Note: the PDK is modified. The flow below ran on IHP SG13G2 with a modified .lib file, in which the cells' delays, pin capacitances and power were randomly rescaled. The results are therefore not those of the original IHP SG13G2. The other PDK files (.lef, .gds, wire RC) are unchanged.

==> src/rtl/plot_pixel_sink.sv <==
// plot_pixel_sink
//   Receiving end of the (x, y, colour) plot interface. Pixel-write requests
//   arrive over a valid/ready handshake, are buffered in a DEPTH-entry FIFO,
//   and are drained to the VGA adapter write port, at most one pixel per cycle.
//
// Ports
//   clk, resetn            clock (posedge) and synchronous active-low reset
//   in_valid / in_ready    producer handshake; transfer when both high at posedge
//   in_x, in_y, in_colour  request pixel (8 / 7 / 3 bits)
//   drain_en               permits adapter writes; 0 stalls the output side
//   vga_x, vga_y,
//   vga_colour, vga_plot   registered adapter write port
//   level                  current FIFO occupancy (0..DEPTH)
//
// Configuration
//   PLOT_BOX_EXPAND_EN     when defined, every FIFO entry is expanded into a
//                          BOX_W x BOX_H box (row-major, coordinates wrap).
module plot_pixel_sink #(
  parameter int unsigned DEPTH = 16,
  parameter int unsigned BOX_W = 4,
  parameter int unsigned BOX_H = 4
) (
  input  logic                     clk,
  input  logic                     resetn,
  input  logic                     in_valid,
  output logic                     in_ready,
  input  logic [7:0]               in_x,
  input  logic [6:0]               in_y,
  input  logic [2:0]               in_colour,
  input  logic                     drain_en,
  output logic [7:0]               vga_x,
  output logic [6:0]               vga_y,
  output logic [2:0]               vga_colour,
  output logic                     vga_plot,
  output logic [$clog2(DEPTH):0]   level
);

  localparam int unsigned AW = $clog2(DEPTH);

  typedef enum logic [0:0] {
    IDLE = 1'b0,
    DRAW = 1'b1
  } state_e;

  // FIFO storage and pointers
  logic [17:0]   mem_q [DEPTH];
  logic [AW-1:0] wr_q, rd_q;
  logic [AW:0]   level_q, level_d;

  logic          full, empty, push, pop;
  logic [7:0]    head_x;
  logic [6:0]    head_y;
  logic [2:0]    head_c;

  state_e        state_q, state_d;
  logic [7:0]    x_q, x_d;
  logic [6:0]    y_q, y_d;
  logic [2:0]    c_q, c_d;
  logic          plot_q, plot_d;

`ifdef PLOT_BOX_EXPAND_EN
  localparam logic [2:0] LAST_DX = 3'(BOX_W - 1);
  localparam logic [2:0] LAST_DY = 3'(BOX_H - 1);

  logic [7:0] base_x_q, base_x_d;
  logic [6:0] base_y_q, base_y_d;
  logic [2:0] base_c_q, base_c_d;
  logic [2:0] dx_q, dx_d, dy_q, dy_d;
`endif

  assign full     = (level_q == (AW+1)'(DEPTH));
  assign empty    = (level_q == '0);
  // Derived from registered occupancy only; forced low while reset is asserted.
  assign in_ready = resetn && !full;
  assign push     = in_valid && in_ready;

  assign {head_x, head_y, head_c} = mem_q[rd_q];

  assign vga_x      = x_q;
  assign vga_y      = y_q;
  assign vga_colour = c_q;
  assign vga_plot   = plot_q;
  assign level      = level_q;

  always_comb begin
    level_d = level_q;
    case ({push, pop})
      2'b10:   level_d = level_q + 1'b1;
      2'b01:   level_d = level_q - 1'b1;
      default: level_d = level_q;
    endcase
  end

  always_comb begin
    state_d = state_q;
    pop     = 1'b0;
    x_d     = x_q;
    y_d     = y_q;
    c_d     = c_q;
    plot_d  = 1'b0;
`ifdef PLOT_BOX_EXPAND_EN
    base_x_d = base_x_q;
    base_y_d = base_y_q;
    base_c_d = base_c_q;
    dx_d     = dx_q;
    dy_d     = dy_q;

    // dx/dy always index the next box pixel still to be emitted. The pop in
    // IDLE emits pixel (0,0) straight from the FIFO head so box mode keeps the
    // same first-pixel latency as single-pixel mode.
    case (state_q)
      IDLE: begin
        if (drain_en && !empty) begin
          pop      = 1'b1;
          x_d      = head_x;
          y_d      = head_y;
          c_d      = head_c;
          plot_d   = 1'b1;
          base_x_d = head_x;
          base_y_d = head_y;
          base_c_d = head_c;
          if (LAST_DX == 3'd0 && LAST_DY == 3'd0) begin
            state_d = IDLE;
          end else begin
            state_d = DRAW;
            if (LAST_DX == 3'd0) begin
              dx_d = 3'd0;
              dy_d = 3'd1;
            end else begin
              dx_d = 3'd1;
              dy_d = 3'd0;
            end
          end
        end
      end
      DRAW: begin
        if (drain_en) begin
          x_d    = base_x_q + {5'b0, dx_q};
          y_d    = base_y_q + {4'b0, dy_q};
          c_d    = base_c_q;
          plot_d = 1'b1;
          if (dx_q == LAST_DX && dy_q == LAST_DY) begin
            dx_d = 3'd0;
            dy_d = 3'd0;
            // Chain straight into the next box: its (0,0) comes from base
            // on the following cycle, so there is no bubble.
            if (!empty) begin
              pop      = 1'b1;
              base_x_d = head_x;
              base_y_d = head_y;
              base_c_d = head_c;
            end else begin
              state_d = IDLE;
            end
          end else if (dx_q == LAST_DX) begin
            dx_d = 3'd0;
            dy_d = dy_q + 3'd1;
          end else begin
            dx_d = dx_q + 3'd1;
          end
        end
      end
      default: state_d = IDLE;
    endcase
`else
    state_d = IDLE;
    if (drain_en && !empty) begin
      pop    = 1'b1;
      x_d    = head_x;
      y_d    = head_y;
      c_d    = head_c;
      plot_d = 1'b1;
    end
`endif
  end

  always_ff @(posedge clk) begin
    if (push) begin
      mem_q[wr_q] <= {in_x, in_y, in_colour};
    end
  end

  always_ff @(posedge clk) begin
    if (!resetn) begin
      wr_q    <= '0;
      rd_q    <= '0;
      level_q <= '0;
      state_q <= IDLE;
      x_q     <= '0;
      y_q     <= '0;
      c_q     <= '0;
      plot_q  <= 1'b0;
`ifdef PLOT_BOX_EXPAND_EN
      base_x_q <= '0;
      base_y_q <= '0;
      base_c_q <= '0;
      dx_q     <= '0;
      dy_q     <= '0;
`endif
    end else begin
      if (push) wr_q <= wr_q + 1'b1;
      if (pop)  rd_q <= rd_q + 1'b1;
      level_q <= level_d;
      state_q <= state_d;
      x_q     <= x_d;
      y_q     <= y_d;
      c_q     <= c_d;
      plot_q  <= plot_d;
`ifdef PLOT_BOX_EXPAND_EN
      base_x_q <= base_x_d;
      base_y_q <= base_y_d;
      base_c_q <= base_c_d;
      dx_q     <= dx_d;
      dy_q     <= dy_d;
`endif
    end
  end

endmodule

==> config.mk <==
export PLATFORM = ihp-sg13g2
export DESIGN_NAME = plot_pixel_sink
export DESIGN_NICKNAME = d
export VERILOG_FILES = /design/src/rtl/plot_pixel_sink.sv
export SDC_FILE = /design/constraint.sdc
export NUM_CORES = 1
export LEC_CHECK = 0
export ABC_AREA = 1
export BUFFER_PORTS_ARGS = -buffer_cell sg13g2_buf_2
export CAP_MARGIN = 20
export CELL_PAD_IN_SITES_DETAIL_PLACEMENT = 0
export CELL_PAD_IN_SITES_GLOBAL_PLACEMENT = 1
export CORE_UTILIZATION = 54
export CTS_CLUSTER_DIAMETER = 100
export DETAILED_ROUTE_END_ITERATION = 8
export HOLD_SLACK_MARGIN = 0.15
export LIB_FILES = /design/modified/sg13g2_stdcell_typ_1p20V_25C.lib
export PLACE_DENSITY = 0.95
export SYNTH_ARGS = -nofsm -noshare
export SYNTH_HDL_FRONTEND = slang
export SYNTH_SLANG_ARGS = --single-unit
==> constraint.sdc <==
create_clock -name clk -period 1.5 [get_ports clk]
set_clock_uncertainty 0.05 [all_clocks]
set_input_delay 0.075 -clock clk [delete_from_list [all_inputs] [get_ports clk]]
set_output_delay 0.075 -clock clk [all_outputs]
set_load 0.02 [all_outputs]
==> ihp-sg13g2_excerpts/config.mk <==
# From ihp-sg13g2/config.mk (excerpt)
# A value set with ?= is a default, which the design's own settings replace.
export DONT_USE_CELLS += \
sg13g2_lgcp_1 \
sg13g2_sighold \
sg13g2_slgcp_1 \
sg13g2_dfrbp_2
export MIN_ROUTING_LAYER    ?= Metal2
export MAX_ROUTING_LAYER    ?= Metal5
==> ihp-sg13g2_excerpts/tech.lef <==
# From ihp-sg13g2/lef/sg13g2_tech.lef (excerpt)
LAYER Metal1
  TYPE ROUTING ;
  DIRECTION HORIZONTAL ;
  PITCH 0.42 ;
  WIDTH 0.16 ;
END Metal1
LAYER Metal2
  TYPE ROUTING ;
  DIRECTION VERTICAL ;
  PITCH 0.48 ;
  WIDTH 0.20 ;
END Metal2
LAYER Metal3
  TYPE ROUTING ;
  DIRECTION HORIZONTAL ;
  PITCH 0.42 ;
  WIDTH 0.20 ;
END Metal3
LAYER Metal4
  TYPE ROUTING ;
  DIRECTION VERTICAL ;
  PITCH 0.48 ;
  WIDTH 0.20 ;
END Metal4
LAYER Metal5
  TYPE ROUTING ;
  DIRECTION HORIZONTAL ;
  PITCH 0.42 ;
  WIDTH 0.20 ;
END Metal5
# From ihp-sg13g2/lef/sg13g2_stdcell.lef (excerpt)
SITE CoreSite
  CLASS CORE ;
  SIZE 0.48 BY 3.78 ;
END CoreSite
==> ihp-sg13g2_excerpts/setRC.tcl <==
# From ihp-sg13g2/setRC.tcl (excerpt)
# Resistance in kohm and capacitance in pF, per um of wire. Final timing uses extracted values instead.
set_layer_rc -layer Metal2 -resistance 2.53519E-03 -capacitance 1.69121E-04
set_layer_rc -layer Metal3 -resistance 1.54329E-03 -capacitance 1.82832E-04
set_layer_rc -layer Metal4 -resistance 6.31424E-04 -capacitance 1.66454E-04
set_layer_rc -layer Metal5 -resistance 6.84051E-04 -capacitance 8.57431E-05
set_wire_rc -signal -resistance 2.07259E-03 -capacitance 1.73072E-04
set_wire_rc -clock -resistance 2.48603E-03 -capacitance 1.44812E-04
==> ihp-sg13g2_excerpts/modified/cells.lib <==
/* modified .lib: these are not the original PDK's values */
/* An excerpt, not the whole library; the values are the modified ones that the flow read. It holds,
   for a selection of cell families, the type with the most instances after synthesis of the first
   run. It also covers part of the worst setup path after synthesis of the first run. Delay tables
   are given for some arcs of that path, cut to the rows and columns near its slews and loads.
   Further tables are examples, with their first few index points only. Everything else is left out.
   */
/* /design/modified/sg13g2_stdcell_typ_1p20V_25C.lib (modified) */
library (sg13g2_stdcell_typ_1p20V_25C) {
  delay_model : table_lookup;
  capacitive_load_unit (1,pf);
  leakage_power_unit : "1pW";
  time_unit : "1ns";
  voltage_unit : "1V";
  nom_voltage : 1.2;
  power_lut_template (POWER_7x7ds1) {
    variable_1 : input_transition_time;
    variable_2 : total_output_net_capacitance;
  }
  lu_table_template (TIMING_DELAY_7x7ds1) {
    variable_1 : input_net_transition;
    variable_2 : total_output_net_capacitance;
  }
  power_lut_template (passive_POWER_7x1ds1) {
    variable_1 : input_transition_time;
  }
  cell (sg13g2_a21oi_1) {
    area : 9.072;
    cell_leakage_power : 227.809;
    pin (Y) {
      direction : "output";
      function : "!((A1*A2)+B1)";
      max_capacitance : 0.3;
      internal_power () {
        related_pin : "B1";
        rise_power (POWER_7x7ds1) {
          index_1 ("0.0186, 0.0966, 0.174");
          index_2 ("0.001, 0.0234");
          values ( \
            "0.00229297, 0.00275047", \
            "0.00223219, 0.00249601", \
            "0.00238965, 0.00241774" \
          );
        }
      }
    }
    pin (A1) {
      direction : "input";
      capacitance : 0.00301392;
      rise_capacitance : 0.00298592;
      fall_capacitance : 0.00304192;
    }
    pin (A2) {
      direction : "input";
      capacitance : 0.00304949;
      rise_capacitance : 0.00309582;
      fall_capacitance : 0.00300316;
    }
    pin (B1) {
      direction : "input";
      capacitance : 0.00287829;
      rise_capacitance : 0.0029488;
      fall_capacitance : 0.00280779;
    }
  }
  cell (sg13g2_a21oi_2) {
    area : 14.5152;
    pin (Y) {
      direction : "output";
      function : "!((A1*A2)+B1)";
      max_capacitance : 0.6;
      timing () {
        related_pin : "A1";
        timing_sense : negative_unate;
        timing_type : combinational;
        cell_rise (TIMING_DELAY_7x7ds1) {
          index_1 ("0.0186, 0.0966, 0.174");
          index_2 ("0.001, 0.0468, 0.078");
          values ( \
            "0.0268942, 0.112468, 0.169471", \
            "0.0423977, 0.132863, 0.190156", \
            "0.0505509, 0.149953, 0.207967" \
          );
        }
      }
    }
    pin (A1) {
      direction : "input";
      capacitance : 0.00581304;
      rise_capacitance : 0.00575811;
      fall_capacitance : 0.00586796;
    }
    pin (A2) {
      direction : "input";
      capacitance : 0.00608028;
      rise_capacitance : 0.00617136;
      fall_capacitance : 0.0059892;
    }
    pin (B1) {
      direction : "input";
      capacitance : 0.00564011;
      rise_capacitance : 0.00578165;
      fall_capacitance : 0.00549856;
    }
  }
  cell (sg13g2_and2_1) {
    area : 9.072;
    cell_leakage_power : 132.106;
    pin (X) {
      direction : "output";
      function : "(A*B)";
      max_capacitance : 0.3;
      timing () {
        related_pin : "A";
        timing_sense : positive_unate;
        timing_type : combinational;
        cell_rise (TIMING_DELAY_7x7ds1) {
          index_1 ("0.0186, 0.0966");
          index_2 ("0.001, 0.0234, 0.039");
          values ( \
            "0.0503861, 0.102662, 0.135877", \
            "0.0748503, 0.127866, 0.161023" \
          );
        }
      }
    }
    pin (A) {
      direction : "input";
      capacitance : 0.00236458;
      rise_capacitance : 0.00236626;
      fall_capacitance : 0.00236289;
    }
    pin (B) {
      direction : "input";
      capacitance : 0.00235859;
      rise_capacitance : 0.00240823;
      fall_capacitance : 0.00230895;
    }
  }
  cell (sg13g2_buf_1) {
    area : 7.2576;
    cell_leakage_power : 196.364;
    pin (X) {
      direction : "output";
      function : "A";
      max_capacitance : 0.3;
    }
    pin (A) {
      direction : "input";
      capacitance : 0.00248973;
      rise_capacitance : 0.002522;
      fall_capacitance : 0.00245746;
    }
  }
  cell (sg13g2_buf_8) {
    area : 23.5872;
    pin (X) {
      direction : "output";
      function : "A";
      max_capacitance : 2.4;
      timing () {
        related_pin : "A";
        timing_sense : positive_unate;
        timing_type : combinational;
        cell_rise (TIMING_DELAY_7x7ds1) {
          index_1 ("0.0186, 0.0966, 0.174");
          index_2 ("0.001, 0.1872, 0.312");
          values ( \
            "0.0536356, 0.123563, 0.165675", \
            "0.0899314, 0.160987, 0.202956", \
            "0.113545, 0.186486, 0.228365" \
          );
        }
      }
    }
    pin (A) {
      direction : "input";
      capacitance : 0.00942236;
      rise_capacitance : 0.00957974;
      fall_capacitance : 0.00926499;
    }
  }
  cell (sg13g2_dfrbpq_1) {
    area : 48.9888;
    cell_leakage_power : 980.191;
    pin (Q) {
      direction : "output";
      function : "IQ";
      max_capacitance : 0.3;
      timing () {
        related_pin : "CLK";
        timing_sense : non_unate;
        timing_type : rising_edge;
        cell_rise (TIMING_DELAY_7x7ds1) {
          index_1 ("0.0186, 0.0966, 0.174");
          index_2 ("0.0234, 0.039");
          values ( \
            "0.157305, 0.188059", \
            "0.184388, 0.215225", \
            "0.202527, 0.233356" \
          );
        }
      }
    }
    pin (CLK) {
      direction : "input";
      capacitance : 0.00301895;
      rise_capacitance : 0.00323659;
      fall_capacitance : 0.00276504;
      internal_power () {
        rise_power (passive_POWER_7x1ds1) {
          index_1 ("0.0186, 0.0966, 0.174");
          values ( \
            "0.0152446, 0.0147115, 0.0147479" \
          );
        }
      }
    }
    pin (D) {
      direction : "input";
      capacitance : 0.00154739;
      rise_capacitance : 0.00153639;
      fall_capacitance : 0.00155839;
    }
    pin (RESET_B) {
      direction : "input";
      capacitance : 0.00554446;
      rise_capacitance : 0.00555528;
      fall_capacitance : 0.00553543;
    }
    ff (IQ,IQN) {
      clear : "RESET_B'";
      clocked_on : "CLK";
      next_state : "D";
    }
  }
  cell (sg13g2_inv_1) {
    area : 5.4432;
    cell_leakage_power : 115.296;
    pin (Y) {
      direction : "output";
      function : "!(A)";
      max_capacitance : 0.3;
    }
    pin (A) {
      direction : "input";
      capacitance : 0.00301082;
      rise_capacitance : 0.00306516;
      fall_capacitance : 0.0029565;
    }
  }
  cell (sg13g2_inv_2) {
    area : 7.2576;
    pin (Y) {
      direction : "output";
      function : "!(A)";
      max_capacitance : 0.6;
      timing () {
        related_pin : "A";
        timing_sense : negative_unate;
        timing_type : combinational;
        cell_fall (TIMING_DELAY_7x7ds1) {
          index_1 ("0.0186, 0.0966, 0.174");
          index_2 ("0.001, 0.0468");
          values ( \
            "0.0128041, 0.0530335", \
            "0.0253214, 0.0867643", \
            "0.031792, 0.111881" \
          );
        }
      }
    }
    pin (A) {
      direction : "input";
      capacitance : 0.00595862;
      rise_capacitance : 0.00606522;
      fall_capacitance : 0.00585202;
    }
  }
  cell (sg13g2_mux2_1) {
    area : 18.144;
    cell_leakage_power : 256.193;
    pin (X) {
      direction : "output";
      function : "(!S*A0)+(S*A1)";
      max_capacitance : 0.3;
      timing () {
        related_pin : "A0";
        timing_sense : positive_unate;
        timing_type : combinational;
        cell_rise (TIMING_DELAY_7x7ds1) {
          index_1 ("0.0186, 0.0966, 0.174");
          index_2 ("0.001, 0.0234, 0.039");
          values ( \
            "0.0528785, 0.100146, 0.129856", \
            "0.0766482, 0.124138, 0.153913", \
            "0.0928234, 0.140911, 0.170782" \
          );
        }
      }
    }
    pin (A0) {
      direction : "input";
      capacitance : 0.00291958;
      rise_capacitance : 0.00296416;
      fall_capacitance : 0.00287498;
    }
    pin (A1) {
      direction : "input";
      capacitance : 0.00302884;
      rise_capacitance : 0.00307325;
      fall_capacitance : 0.00298444;
    }
    pin (S) {
      direction : "input";
      capacitance : 0.00530283;
      rise_capacitance : 0.00535142;
      fall_capacitance : 0.00525423;
    }
  }
  cell (sg13g2_nand2_1) {
    area : 7.2576;
    cell_leakage_power : 164.116;
    pin (Y) {
      direction : "output";
      function : "!(A*B)";
      max_capacitance : 0.3;
    }
    pin (A) {
      direction : "input";
      capacitance : 0.00323224;
      rise_capacitance : 0.00327896;
      fall_capacitance : 0.00318553;
    }
    pin (B) {
      direction : "input";
      capacitance : 0.00333549;
      rise_capacitance : 0.00346755;
      fall_capacitance : 0.00320342;
    }
  }
  cell (sg13g2_nand2_2) {
    area : 10.8864;
    pin (Y) {
      direction : "output";
      function : "!(A*B)";
      max_capacitance : 0.6;
      timing () {
        related_pin : "A";
        timing_sense : negative_unate;
        timing_type : combinational;
        cell_fall (TIMING_DELAY_7x7ds1) {
          index_1 ("0.0186, 0.0966, 0.174");
          index_2 ("0.001, 0.0468, 0.078");
          values ( \
            "0.0241503, 0.111784, 0.169637", \
            "0.0423379, 0.1478, 0.206356", \
            "0.0525997, 0.179083, 0.241232" \
          );
        }
      }
    }
    pin (A) {
      direction : "input";
      capacitance : 0.00626261;
      rise_capacitance : 0.00636633;
      fall_capacitance : 0.00615891;
    }
    pin (B) {
      direction : "input";
      capacitance : 0.00639871;
      rise_capacitance : 0.00666659;
      fall_capacitance : 0.00613082;
    }
  }
  cell (sg13g2_nor2_1) {
    area : 7.2576;
    cell_leakage_power : 81.265;
    pin (Y) {
      direction : "output";
      function : "!(A+B)";
      max_capacitance : 0.3;
      internal_power () {
        related_pin : "B";
        rise_power (POWER_7x7ds1) {
          index_1 ("0.0186, 0.0966, 0.174");
          index_2 ("0.001, 0.0234, 0.039");
          values ( \
            "0.00227585, 0.00270153, 0.00270408", \
            "0.00219086, 0.00244346, 0.00247965", \
            "0.00234786, 0.00242092, 0.00244032" \
          );
        }
      }
    }
    pin (A) {
      direction : "input";
      capacitance : 0.00395288;
      rise_capacitance : 0.00391583;
      fall_capacitance : 0.00398993;
    }
    pin (B) {
      direction : "input";
      capacitance : 0.00379478;
      rise_capacitance : 0.0038906;
      fall_capacitance : 0.00369894;
    }
  }
  cell (sg13g2_nor2_2) {
    area : 10.8864;
    pin (Y) {
      direction : "output";
      function : "!(A+B)";
      max_capacitance : 0.3;
      timing () {
        related_pin : "B";
        timing_sense : negative_unate;
        timing_type : combinational;
        cell_fall (TIMING_DELAY_7x7ds1) {
          index_1 ("0.0186, 0.0966, 0.174");
          index_2 ("0.001, 0.0234, 0.039");
          values ( \
            "0.0134348, 0.0323751, 0.0442373", \
            "0.0262706, 0.0591939, 0.0744192", \
            "0.0330356, 0.0767475, 0.0962227" \
          );
        }
      }
    }
    pin (A) {
      direction : "input";
      capacitance : 0.00754432;
      rise_capacitance : 0.00748488;
      fall_capacitance : 0.00760375;
    }
    pin (B) {
      direction : "input";
      capacitance : 0.00728562;
      rise_capacitance : 0.00747646;
      fall_capacitance : 0.00709476;
    }
  }
  cell (sg13g2_o21ai_1) {
    area : 9.072;
    cell_leakage_power : 186.161;
    pin (Y) {
      direction : "output";
      function : "!((A1+A2)*B1)";
      max_capacitance : 0.3;
      timing () {
        related_pin : "A1";
        timing_sense : negative_unate;
        timing_type : combinational;
        cell_rise (TIMING_DELAY_7x7ds1) {
          index_1 ("0.0186, 0.0966");
          index_2 ("0.001, 0.0234");
          values ( \
            "0.0474575, 0.158775", \
            "0.0676973, 0.181783" \
          );
        }
      }
    }
    pin (A1) {
      direction : "input";
      capacitance : 0.0034727;
      rise_capacitance : 0.00356811;
      fall_capacitance : 0.00337729;
    }
    pin (A2) {
      direction : "input";
      capacitance : 0.00344082;
      rise_capacitance : 0.00363337;
      fall_capacitance : 0.00324827;
    }
    pin (B1) {
      direction : "input";
      capacitance : 0.00330592;
      rise_capacitance : 0.00339861;
      fall_capacitance : 0.00321323;
    }
  }
  cell (sg13g2_or2_1) {
    area : 9.072;
    cell_leakage_power : 110.299;
    pin (X) {
      direction : "output";
      function : "(A+B)";
      max_capacitance : 0.3;
      timing () {
        related_pin : "A";
        timing_sense : positive_unate;
        timing_type : combinational;
        cell_rise (TIMING_DELAY_7x7ds1) {
          index_1 ("0.0966, 0.174");
          index_2 ("0.001, 0.0234");
          values ( \
            "0.052377, 0.0896157", \
            "0.0657983, 0.103524" \
          );
        }
      }
    }
    pin (A) {
      direction : "input";
      capacitance : 0.00227125;
      rise_capacitance : 0.00226256;
      fall_capacitance : 0.00227993;
    }
    pin (B) {
      direction : "input";
      capacitance : 0.00211335;
      rise_capacitance : 0.00216104;
      fall_capacitance : 0.00206565;
    }
  }
  cell (sg13g2_tiehi) {
    area : 7.2576;
    cell_leakage_power : 120.777;
    pin (L_HI) {
      direction : "output";
      function : "1";
    }
  }
  cell (sg13g2_xnor2_1) {
    area : 14.5152;
    cell_leakage_power : 212.296;
    pin (Y) {
      direction : "output";
      function : "!(A^B)";
      max_capacitance : 0.3;
      timing () {
        related_pin : "A";
        timing_sense : non_unate;
        timing_type : combinational;
        cell_rise (TIMING_DELAY_7x7ds1) {
          index_1 ("0.0186, 0.0966");
          index_2 ("0.001, 0.0234, 0.039");
          values ( \
            "0.0359014, 0.123034, 0.182389", \
            "0.0540789, 0.144265, 0.20386" \
          );
        }
      }
    }
    pin (A) {
      direction : "input";
      capacitance : 0.00601532;
      rise_capacitance : 0.00605083;
      fall_capacitance : 0.0059798;
    }
    pin (B) {
      direction : "input";
      capacitance : 0.00544449;
      rise_capacitance : 0.00546728;
      fall_capacitance : 0.0054217;
    }
  }
}
(results with the modified .lib)
Cells and area after synthesis of the first run, for the excerpt's cell types

Instances and area:

| cell type        | number | area (sq um) |
|---|---|---|
| nor2_1           | 332    | 2409.5 |
| dfrbpq_1         | 320    | 15676.4 |
| a21oi_1          | 232    | 2104.7 |
| inv_1            | 135    | 734.8 |
| o21ai_1          | 98     | 889.1 |
| nand2_1          | 64     | 464.5 |
| buf_1            | 55     | 399.2 |
| a21oi_2          | 25     | 362.9 |
| nor2_2           | 16     | 174.2 |
| buf_8            | 6      | 141.5 |
| xnor2_1          | 6      | 87.1 |
| inv_2            | 4      | 29.0 |
| mux2_1           | 2      | 36.3 |
| or2_1            | 2      | 18.1 |
| nand2_2          | 1      | 10.9 |
| and2_1           | 1      | 9.1 |
| tiehi            | 1      | 7.3 |
| other types (14) | 363    | 4475.3 |
| all cells        | 1663   | 28029.8 |

Cell delays on the worst setup path before layout of the first run

No wires, ideal clock.

Kind: register -> register
Clock arrival at the launching flip-flop: 0.0000 ns

Arcs:

| cell type | timing arc | edge in and out | slew at the input (ns) | fanout | output load (pF) | arc delay (ns) | output arrival (ns) |
|---|---|---|---|---|---|---|---|
| dfrbpq_1  | CLK to Q   | rise to rise    | 0.0000                 | 6      | 0.0362           | 0.1760         | 0.1760 |
| or2_1     | A to X     | rise to rise    | 0.1096                 | 1      | 0.0039           | 0.0594         | 0.2355 |
| nor2_1    | B to Y     | rise to fall    | 0.0167                 | 2      | 0.0089           | 0.0268         | 0.2623 |
| a21oi_2   | A1 to Y    | fall to rise    | 0.0254                 | 3      | 0.0321           | 0.0867         | 0.3490 |
| nand2_2   | A to Y     | rise to fall    | 0.1000                 | 7      | 0.0369           | 0.1262         | 0.4752 |
| nor2_2    | B to Y     | fall to rise    | 0.1099                 | 2      | 0.0100           | 0.0594         | 0.5345 |
| inv_2     | A to Y     | rise to fall    | 0.0499                 | 2      | 0.0103           | 0.0277         | 0.5622 |
| nor2_2    | B to Y     | fall to rise    | 0.0200                 | 3      | 0.0138           | 0.0480         | 0.6103 |
| inv_2     | A to Y     | rise to fall    | 0.0515                 | 1      | 0.0071           | 0.0246         | 0.6349 |
| nor2_2    | B to Y     | fall to rise    | 0.0168                 | 3      | 0.0138           | 0.0473         | 0.6822 |
| inv_2     | A to Y     | rise to fall    | 0.0517                 | 2      | 0.0142           | 0.0323         | 0.7145 |
| nor2_2    | B to Y     | fall to rise    | 0.0245                 | 1      | 0.0096           | 0.0402         | 0.7547 |
| buf_8     | A to X     | rise to rise    | 0.0412                 | 9      | 0.0711           | 0.0906         | 0.8453 |
| buf_16    | A to X     | rise to rise    | 0.0471                 | 10     | 0.0748           | 0.0810         | 0.9263 |
| nor2_2    | B to Y     | rise to fall    | 0.0322                 | 1      | 0.0055           | 0.0200         | 0.9463 |
| a21oi_2   | B1 to Y    | fall to rise    | 0.0161                 | 1      | 0.0015           | 0.0258         | 0.9721 |

Data arrival time: 0.9721 ns
Required time: 1.3671 ns
Slack: 0.3949 ns

(results with the modified .lib)
==> impl_metrics.toml, run 1 <==
[sta]
timing.final.max_slew_violations = 0
max_freq_mhz = 722.3
rsz_0062_raised_after_global_routing = "no"
setup-violations-final = 0
drv_fanout = 0
finalHoldViolCount = 0
setup-tns-final_ns = 0
tightest_slew_ns = 0.3240
portion_of_the_clock_cycle_consumed_by_the_worst_path_in_the_final_layout_pct = 92.30
fin_crit_ns = 1.384
slew_headroom_pct = 87.08

[synthesis]
commonest_cells_post_synth = "332 x sg13g2_nor2_1, 320 x sg13g2_dfrbpq_1, 232 x sg13g2_a21oi_1, 163 x sg13g2_a21o_1, 135 x sg13g2_inv_1"
synth_area_leader_cell = "sg13g2_dfrbpq_1"
yosys.area.top_type_share_pct = 55.93
synth_cell_type_count = 31
synthesis.yosys.warnings = 1
syn_avg_cell_area_sq_um = 16.86
synth-seq-area-share_pct = 55.93
synthMostInstantiatedCell = "sg13g2_nor2_1"
netlist_area_sq_mm = 0.02803
netlist_instances = 1663
synth_top_flop_cell = "sg13g2_dfrbpq_1"
yosys_register_bits = 320
synth_top_cells_by_area = "sg13g2_dfrbpq_1 56%, sg13g2_nor2_1 8.6%, sg13g2_a21oi_1 7.5%"

[power_and_ir_drop]
worst_ir_drop_vdd_v = 0.01658
power-per-cell-area_mw_per_mm2 = 936.8
p_leak_nw = 2552

[layout]
num_antenna_cells = 0
final_nets = 2198
area_growth_syn_to_layout_pct = 19.19
share_of_final_layout_standard_cells_stronger_than_drive_strength_1_pct = 8.602
post-route-util_pct = 65.84

[placed_design]
post-dp-hpwl_mm = 44.88
io_buffers = 46
globalplace.congestion = 0.4586

[global_route]
grt_start_max_net_pins = 9
grt_overflow = 0
first_global_vias = 12626
track_usage_pct = 11.21
grt_first_pass_wirelength_mm = 90.44
initial_antenna_violation_count = 0

[clock_tree]
tritoncts = "done"
tritoncts_num_sinks = 320
cts-htree-levels = 3
root_buffer = "sg13g2_buf_8"
worstSkewPairLatency_ns = 0.30
postCtsSetupBuffers = 0
clock_tree.buffer_depth = 3
cts.clk_slew.worst_paths_ns = 0.03
tritoncts.num_buffers = 49

[setup_path]
timing.critical_path.arrival_ns = 1.55
path_buf_inv = 1
max_stage_delay_ns = 0.42
crit_path_top_delay_cell = "sg13g2_dlygate4sd3_1"
kind_of_critical_path = "register to register"
timing.critical_path.from_type = "register"
worstSetupEndpointType = "register"
path_max_fanout = 8
timing.critical_path.mode_cell = "sg13g2_a21oi_1"
critPathTopFamily = "buffers and inverters"
crit_required_ns = 1.66
cells_along_the_critical_path = "or2_1, nor2_1, a21oi_1, xnor2_1, dlygate4sd3_1, nand2_1, a21oi_1, a21oi_1, nor3_1"

[floorplan]
chipWidth_um = 262.8
die_footprint_sq_mm = 0.06908
well_tap_count = 0
fp.dieH_um = 262.8
placement_rows = 59
design.portCount = 47
initial_core_util_pct = 55.24
floorplan.core_area_sq_mm = 0.05074

[detailed_routing]
wirelength_mm = 59.26
routed-wl-metal3_mm = 24.22
avgViaCountPerCell = 5.861
vias = 12741
drtPass1Iterations = 4
wl_metal4_mm = 3.149
route.layer.metal2.wl_mm = 31.88
drt_iter0_drc = 805
wl_per_cell_um = 27.26
drc = 0
drtAntennaViolNets = 0

[run_status]
result_of_the_run = "completed"

[min_path]
hp-class = "register to register"

[flow_run]
maxCapViolations = 0
-- stage by stage --
| step | cell area [sq um] | hold slack, ns | total power [W] | setup WS [ns] | instances |
|---|---|---|---|---|---|
| 2_1_floorplan | 30350 | 0.09848 | 0.02025 | 0.3949 | 1982 |
| 3_3_place_gp | 30850 | 0.1393 | 0.02154 | 0.1709 | 2093 |
| 3_5_place_dp | 30850 | 0.1402 | 0.02164 | 0.1130 | 2093 |
| 4_1_cts | 33400 | 0.1502 | 0.03132 | 0.09274 | 2174 |
| 5_1_grt | 33410 | 0.1587 | 0.03210 | 0.001451 | 2174 |
| 6_report | 33410 | 0.1479 | 0.03130 | 0.1155 | 2174 |
-- placed cells by master (no fill, tap or decap), types with 18 or more instances in the layout --
master / count
sg13g2_a21oi_2: 25
sg13g2_buf_1: 165
sg13g2_nor2_1: 332
sg13g2_dlygate4sd3_1: 32
sg13g2_nand3_1: 24
sg13g2_tiehi: 320
sg13g2_buf_2: 74
sg13g2_a22oi_1: 23
sg13g2_dfrbpq_1: 320
sg13g2_a21oi_1: 232
sg13g2_a21o_1: 163
sg13g2_a221oi_1: 38
sg13g2_nand2_1: 63
sg13g2_o21ai_1: 98
sg13g2_nor3_1: 18
sg13g2_inv_1: 135
sg13g2_buf_16: 40
-- final cells by class --
| class | instances | area, sq um |
|---|---|---|
| Multi-Input combinational cell | 1060 | 9983 |
| Fill cell | 2466 | 17330 |
| Sequential cell | 320 | 15680 |
| Clock buffer | 49 | 2027 |
| Tie cell | 320 | 2322 |
| Timing Repair Buffer | 284 | 2607 |
| Inverter | 141 | 792.9 |
-- logic make-up after synthesis --
family / Yosys count / synth area share, %
compound gates: 579 / 22.22
xor+xnor: 6 / 0.3107
buf+inv: 282 / 8.447
flops: 320 / 55.93
mux: 2 / 0.1295
other cells: 1 / 0.02589
simple gates: 473 / 12.94
-- layer usage --
layer / GRT usage, % / share of wire [%]
Metal2: 29.63 / 54
Metal3: 16.38 / 41
Metal4: 0.1682 / 5.3
Metal5: 0 / 0.0084
-- where the power goes --
part	switching [W]	internal (W)
clock	0.00256	0.00702
sequential	0.000345	0.0173
combinational	0.00240	0.00168
-- final timing paths --
| kind | slack, ns | to | cells past startpoint | start |
|---|---|---|---|---|
| worst max-delay path | 0.12 | level[4] | 9 | level[2] |
| worst min-delay path | 0.15 | mem_q[5][16] | 2 | mem_q[5][16] |
| worst max register to register | 0.12 | level[4] | 9 | level[2] |
| worst min register to register | 0.15 | mem_q[5][16] | 2 | mem_q[5][16] |
-- repair_timing --
action,in CTS,in global routing
gates resized for setup,0,2
setup endpoints to repair,0,4
hold buffers,32,0
endpoints found under the hold margin,200,0
-- tightest hold or removal path, stage by stage (launching register included) --
cell	delay, ns
sg13g2_dfrbpq_1	0.12
sg13g2_inv_1	0.03
sg13g2_a21oi_1	0.03
-- state kept, by name, indices dropped and copies added (netlist names) --
register	flops
rd_q	4
mem_q	288
vga_y	7
vga_colour	3
wr_q	4
level	5
vga_x	8
vga_plot	1
(Power assumes the default switching activity.)
==> inputs of run 2 (changes only) <==
--- a/config.mk
+++ b/config.mk
@@ -15,6 +15,7 @@
 export DETAILED_ROUTE_END_ITERATION = 8
 export HOLD_SLACK_MARGIN = 0.15
 export LIB_FILES = /design/modified/sg13g2_stdcell_typ_1p20V_25C.lib
+export MAX_ROUTING_LAYER = Metal4
 export PLACE_DENSITY = 0.95
 export SYNTH_ARGS = -nofsm -noshare
 export SYNTH_HDL_FRONTEND = slang
(results with the modified .lib)
==> impl_metrics.toml, run 2 (synthesis gave the netlist of run 1 again) <==
[power_and_ir_drop]
power-per-cell-area_mw_per_mm2 = 937.0
worst_ir_drop_vdd_v = 0.01657
p_leak_nw = 2552

[floorplan]
chipWidth_um = 262.8
placement_rows = 59
die_footprint_sq_mm = 0.06908
fp.dieH_um = 262.8
well_tap_count = 0
design.portCount = 47
initial_core_util_pct = 55.24
floorplan.core_area_sq_mm = 0.05074

[layout]
final-seq-area_sq_mm = 0.01568
share_of_final_layout_standard_cells_stronger_than_drive_strength_1_pct = 8.602
largest_register_ff_count = 288
post-route-util_pct = 65.84
biggest_register = "mem_q"
most-common-layout-cells = "332 x sg13g2_nor2_1, 320 x sg13g2_dfrbpq_1, 320 x sg13g2_tiehi"
num_antenna_cells = 0
final_cell_area_sq_mm = 0.03341
final_nets = 2198
fillers = 2466
area_growth_syn_to_layout_pct = 19.19
multi_input_area_sq_mm = 0.009983
layout_commonest_cell = "sg13g2_nor2_1"

[global_route]
grt_overflow = 0
grt_start_max_net_pins = 9
initial_antenna_violation_count = 0
grt_first_pass_wirelength_mm = 90.76
first_global_vias = 12742
track_usage_pct = 15.49

[detailed_routing]
drt_iter0_drc = 874
drc = 0
wl_per_cell_um = 27.25
wirelength_mm = 59.23
vias = 12726
avgViaCountPerCell = 5.854
drtAntennaViolNets = 0
drtPass1Iterations = 5

[clock_tree]
cts-htree-levels = 3
tritoncts.num_buffers = 49
clock_tree.buffer_depth = 3
cts.clk_slew.worst_paths_ns = 0.03
root_buffer = "sg13g2_buf_8"
postCtsSetupBuffers = 0
worstSkewPairLatency_ns = 0.30
tritoncts_num_sinks = 320
tritoncts = "done"

[setup_path]
path_max_fanout = 8
crit_required_ns = 1.67
worstSetupEndpointType = "register"
kind_of_critical_path = "register to register"
timing.critical_path.arrival_ns = 1.56
timing.critical_path.from_type = "register"

[sta]
setup-tns-final_ns = 0
drv_fanout = 0
portion_of_the_clock_cycle_consumed_by_the_worst_path_in_the_final_layout_pct = 93.01
setup-violations-final = 0
timing.final.max_slew_violations = 0
max_freq_mhz = 716.7
finalHoldViolCount = 0
slew_headroom_pct = 87.76
rsz_0062_raised_after_global_routing = "no"
tightest_slew_ns = 0.3070
fin_crit_ns = 1.395

[flow_run]
maxCapViolations = 0

[min_path]
hp-class = "register to register"

[placed_design]
io_buffers = 46
globalplace.congestion = 0.5647
post-dp-hpwl_mm = 44.88
place_area_sq_mm = 0.03085

[run_status]
result_of_the_run = "completed"
-- run 2: cell counts in the layout (fill, tap and decap cells not counted) --
Identical to the previous run, type by type.
-- run 2: through the flow --
stage	setup WS (ns)	hold slack [ns]	total power, W	cells
floorplan	0.3949	0.09848	0.02025	1982
CTS	0.09274	0.1502	0.03132	2174
detailed placement	0.1130	0.1402	0.02164	2093
finish	0.1048	0.1481	0.03130	2174
global placement	0.1709	0.1393	0.02154	2093
global route	0.0008806	0.1587	0.03210	2174
-- run 2: final cells by class --
type / count / share of cell area (%)
inverter: 141 / 2.373
multi-input combinational: 1060 / 29.88
sequential: 320 / 46.92
tie: 320 / 6.952
timing repair buffer: 284 / 7.804
clock buffer: 49 / 6.066
-- run 2: per-layer routing --
metal | GRT usage, % | vias to the layer above | routed length [um]
Metal3 | 16.43 | 437 | 24100
Metal5 | - | - | 0
Metal2 | 29.47 | 5778 | 31920
Metal4 | 0.3053 | 0 | 3211
Metal1 | - | 6511 | -
-- run 2: worst paths after layout --
check / slack [ns] / from / cells past startpoint / end
setup / recovery: 0.10 / level[2] / 9 / level[4]
hold / removal: 0.15 / mem_q[5][16] / 2 / mem_q[5][16]
setup reg to reg: 0.10 / level[2] / 9 / level[4]
hold reg to reg: 0.15 / mem_q[5][16] / 2 / mem_q[5][16]
-- run 2: where the power goes --
group          switching (W)  internal, W
combinational        0.00240      0.00168
clock                0.00257      0.00702
sequential          0.000348       0.0173
-- run 2: timing repair --
item | CTS | global route
endpoints found under the setup margin | 0 | 4
endpoints found under the hold margin | 200 | 0
hold buffers | 32 | 0
gates resized for setup | 0 | 2
-- run 2: worst max-delay path: stages (launching register included) --
cell and delay, ns:
sg13g2_dfrbpq_1 0.18, sg13g2_or2_1 0.06, sg13g2_nor2_1 0.03, sg13g2_a21oi_1 0.22
sg13g2_xnor2_1 0.12, sg13g2_dlygate4sd3_1 0.42, sg13g2_nand2_1 0.07, sg13g2_a21oi_1 0.05
sg13g2_a21oi_1 0.04, sg13g2_nor3_1 0.06
==> inputs of run 3 (changes only) <==
--- a/config.mk
+++ b/config.mk
@@ -5,18 +5,17 @@
 export SDC_FILE = /design/constraint.sdc
 export NUM_CORES = 1
 export LEC_CHECK = 0
-export ABC_AREA = 1
 export BUFFER_PORTS_ARGS = -buffer_cell sg13g2_buf_2
 export CAP_MARGIN = 20
 export CELL_PAD_IN_SITES_DETAIL_PLACEMENT = 0
 export CELL_PAD_IN_SITES_GLOBAL_PLACEMENT = 1
-export CORE_UTILIZATION = 54
+export CORE_UTILIZATION = 55
 export CTS_CLUSTER_DIAMETER = 100
 export DETAILED_ROUTE_END_ITERATION = 8
 export HOLD_SLACK_MARGIN = 0.15
 export LIB_FILES = /design/modified/sg13g2_stdcell_typ_1p20V_25C.lib
 export MAX_ROUTING_LAYER = Metal4
-export PLACE_DENSITY = 0.95
+export PLACE_DENSITY = 0.93
 export SYNTH_ARGS = -nofsm -noshare
 export SYNTH_HDL_FRONTEND = slang
 export SYNTH_SLANG_ARGS = --single-unit
(results with the modified .lib)
==> impl_metrics.toml, run 3 <==
[run_status]
result_of_the_run = "completed"

[layout]
area_growth_syn_to_layout_pct = 17.44
final_nets = 1447
largest_register_ff_count = 288
share_of_final_layout_standard_cells_stronger_than_drive_strength_1_pct = 9.417
num_antenna_cells = 0
biggest_register = "mem_q"
fillers = 2093
most-common-layout-cells = "320 x sg13g2_dfrbpq_1, 320 x sg13g2_tiehi, 292 x sg13g2_mux2_1"
final_cell_area_sq_mm = 0.03198

[detailed_routing]
wirelength_mm = 45.09
avgViaCountPerCell = 5.853
vias = 8329
drc = 0
drtPass1Iterations = 5
wl_per_cell_um = 31.69
drt_iter0_drc = 316
drtAntennaViolNets = 0

[floorplan]
chipWidth_um = 257.5
placement_rows = 58
initial_core_util_pct = 55.89
fp.dieH_um = 257.5
floorplan.core_area_sq_mm = 0.04872
well_tap_count = 0
die_footprint_sq_mm = 0.06632
design.portCount = 47

[synthesis]
synth-compound-area-share_pct = 1.246
syn_avg_cell_area_sq_um = 28.43
synth_comb_area_leader = "multiplexers"
synthMostInstantiatedCell = "sg13g2_dfrbpq_1"
synth_top_cells_by_area = "sg13g2_dfrbpq_1 58%, sg13g2_mux2_1 19%, sg13g2_mux4_1 12%"
synth_cell_type_count = 32
synthesis.yosys.warnings = 1
yosys.area.top_type_share_pct = 57.56
commonest_cells_post_synth = "320 x sg13g2_dfrbpq_1, 292 x sg13g2_mux2_1, 88 x sg13g2_mux4_1, 54 x sg13g2_buf_1, 49 x sg13g2_nand2_1"
synth-seq-area-share_pct = 57.56
mux_share_of_post_synthesis_cell_area_pct = 31.77
synth_area_leader_cell = "sg13g2_dfrbpq_1"
synth_top_flop_cell = "sg13g2_dfrbpq_1"
netlist_instances = 958
yosys_register_bits = 320
parity_gate_share_of_the_synthesized_area_counting_xor_and_xnor_cells_pct = 0.5863
synth_simple_gate_area_share_pct = 2.985
netlist_area_sq_mm = 0.02723

[setup_path]
kind_of_critical_path = "register to register"
ff2ff_setup_slack_ns = 0.1
crit_path_end = "vga_y[5]"
worstSetupEndpointType = "register"
path_max_fanout = 5
crit_required_ns = 1.67
r2r_cells = 7
r2r-start = "rd_q[0]"
worst_r2r_endpoint = "vga_y[5]"
timing.critical_path.from_type = "register"
timing.critical_path.arrival_ns = 1.58
worst_setup_path_startpoint = "rd_q[0]"

[sta]
finalHoldWorstSlack_ns = 0.1556
rsz_0062_raised_after_global_routing = "no"
portion_of_the_clock_cycle_consumed_by_the_worst_path_in_the_final_layout_pct = 93.64
drv_fanout = 0
setup-violations-final = 0
fin_crit_ns = 1.405
timing.final.max_slew_violations = 0
max_freq_mhz = 711.9
finalHoldViolCount = 0
setup-tns-final_ns = 0
tightest_slew_ns = 0.3779
slew_headroom_pct = 84.93

[power_and_ir_drop]
power.share.switching_pct = 13.98
net-switching-power_w = 0.004400
p_int_w = 0.02707
p_leak_nw = 2490
clock_power_share_pct = 30.3
worst_ir_drop_vdd_v = 0.01100
post-layout-total-power_w = 0.03148
power-per-cell-area_mw_per_mm2 = 984.1
seq_power_share_pct = 57.6
combinational_cell_fraction_of_total_power_pct = 12.1

[placed_design]
place_area_sq_mm = 0.02957
post-dp-hpwl_mm = 33.57
globalplace.congestion = 0.5641
io_buffers = 46

[clock_tree]
cts-htree-levels = 3
worstSkewPairLatency_ns = 0.31
tritoncts.num_buffers = 49
clock_tree.buffer_depth = 3
tritoncts_num_sinks = 320
root_buffer = "sg13g2_buf_8"
tritoncts = "done"
cts.clk_slew.worst_paths_ns = 0.02

[global_route]
grt_first_pass_wirelength_mm = 69.16
grt_overflow = 0
grt_start_max_net_pins = 9
track_usage_pct = 12.42
first_global_vias = 9276
initial_antenna_violation_count = 0

[flow_run]
maxCapViolations = 0

[min_path]
hp-class = "register to register"
## run 3: cell count changes after synthesis, moves of 21 or more
| cell | before | now |
|---|---|---|
| sg13g2_buf_4 | 30 | 7 |
| sg13g2_mux4_1 | 0 | 88 |
| sg13g2_buf_2 | 46 | 9 |
| sg13g2_a21o_1 | 163 | 2 |
| sg13g2_a22oi_1 | 23 | 2 |
| sg13g2_buf_8 | 6 | 30 |
| sg13g2_a221oi_1 | 38 | 1 |
| sg13g2_mux2_1 | 2 | 292 |
| sg13g2_nor2_1 | 332 | 25 |
| sg13g2_inv_1 | 135 | 6 |
| sg13g2_a21oi_1 | 232 | 26 |
| sg13g2_o21ai_1 | 98 | 3 |
| sg13g2_a21oi_2 | 25 | 1 |
## run 3: repair_timing
item	in CTS	in global routing
setup buffers	0	2
setup endpoints to repair	0	2
hold endpoints to repair	189	0
gates resized for setup	0	1
hold buffers	23	0
## run 3: per-layer routing
metal   track usage (%)  vias to the layer above  wire length [um]
Metal1                -                     4446                 -
Metal4          0.01955                        0               526
Metal3            15.34                       77             21100
Metal2            21.14                     3806             23460
Metal5                -                        -                 0
## run 3: worst min-delay path by stage
stage | from | end | slack (ns) | depth (start not counted)
global route | vga_x[0] | vga_x[0] | 0.17 | 2
CTS | vga_y[3] | vga_y[3] | 0.16 | 2
global placement | vga_y[2] | vga_y[2] | 0.15 | 2
finish | vga_y[3] | vga_y[3] | 0.16 | 2
detailed placement | vga_y[3] | vga_y[3] | 0.15 | 2
floorplan | resetn | vga_plot | 0.13 | 2
## run 3: layout make-up
class / count / area [sq um] / area share [%]
multi-input combinational: 525 / 9963 / 31.15
clock buffer: 49 / 2027 / 6.337
inverter: 6 / 32.66 / 0.1021
tie: 320 / 2322 / 7.261
sequential: 320 / 15680 / 49.01
timing repair buffer: 203 / 1963 / 6.138
## run 3: metrics by stage
| step | worst slack (ns) | cells | utilization (%) |
|---|---|---|---|
| final | 0.09533 | 1423 | 65.64 |
| after global routing | 0.02234 | 1423 | 65.64 |
| after CTS | 0.04247 | 1421 | 65.61 |
| after detailed placement | 0.1612 | 1349 | 60.68 |
| after global placement | 0.1950 | 1349 | 60.68 |
| after floorplan | 0.3533 | 1277 | - |
## run 3: worst max-delay path: stages, from the launching register on
cell	delay, ns
sg13g2_dfrbpq_1	0.17
sg13g2_buf_2	0.12
sg13g2_buf_2	0.17
sg13g2_mux4_1	0.19
sg13g2_mux4_1	0.16
sg13g2_nand2_1	0.05
sg13g2_a21oi_1	0.04
sg13g2_dlygate4sd3_1	0.36
## run 3: cells by family (layout without fill, tap and decap cells)
kind of cell	count (synthesis)	in the layout
simple gates	99	99
xor+xnor	11	11
flops	320	320
other cells	1	320
buf+inv	112	258
compound gates	35	35
mux	380	380
## run 3: power by group through the flow
stage	clock, W	sequential (W)	combinational [W]
after floorplan	0	0.0183	0.00282
after global placement	0	0.0182	0.00366
after detailed placement	0	0.0183	0.00370
after CTS	0.00959	0.0181	0.00380
after global routing	0.00987	0.0182	0.00402
final	0.00955	0.0181	0.00379
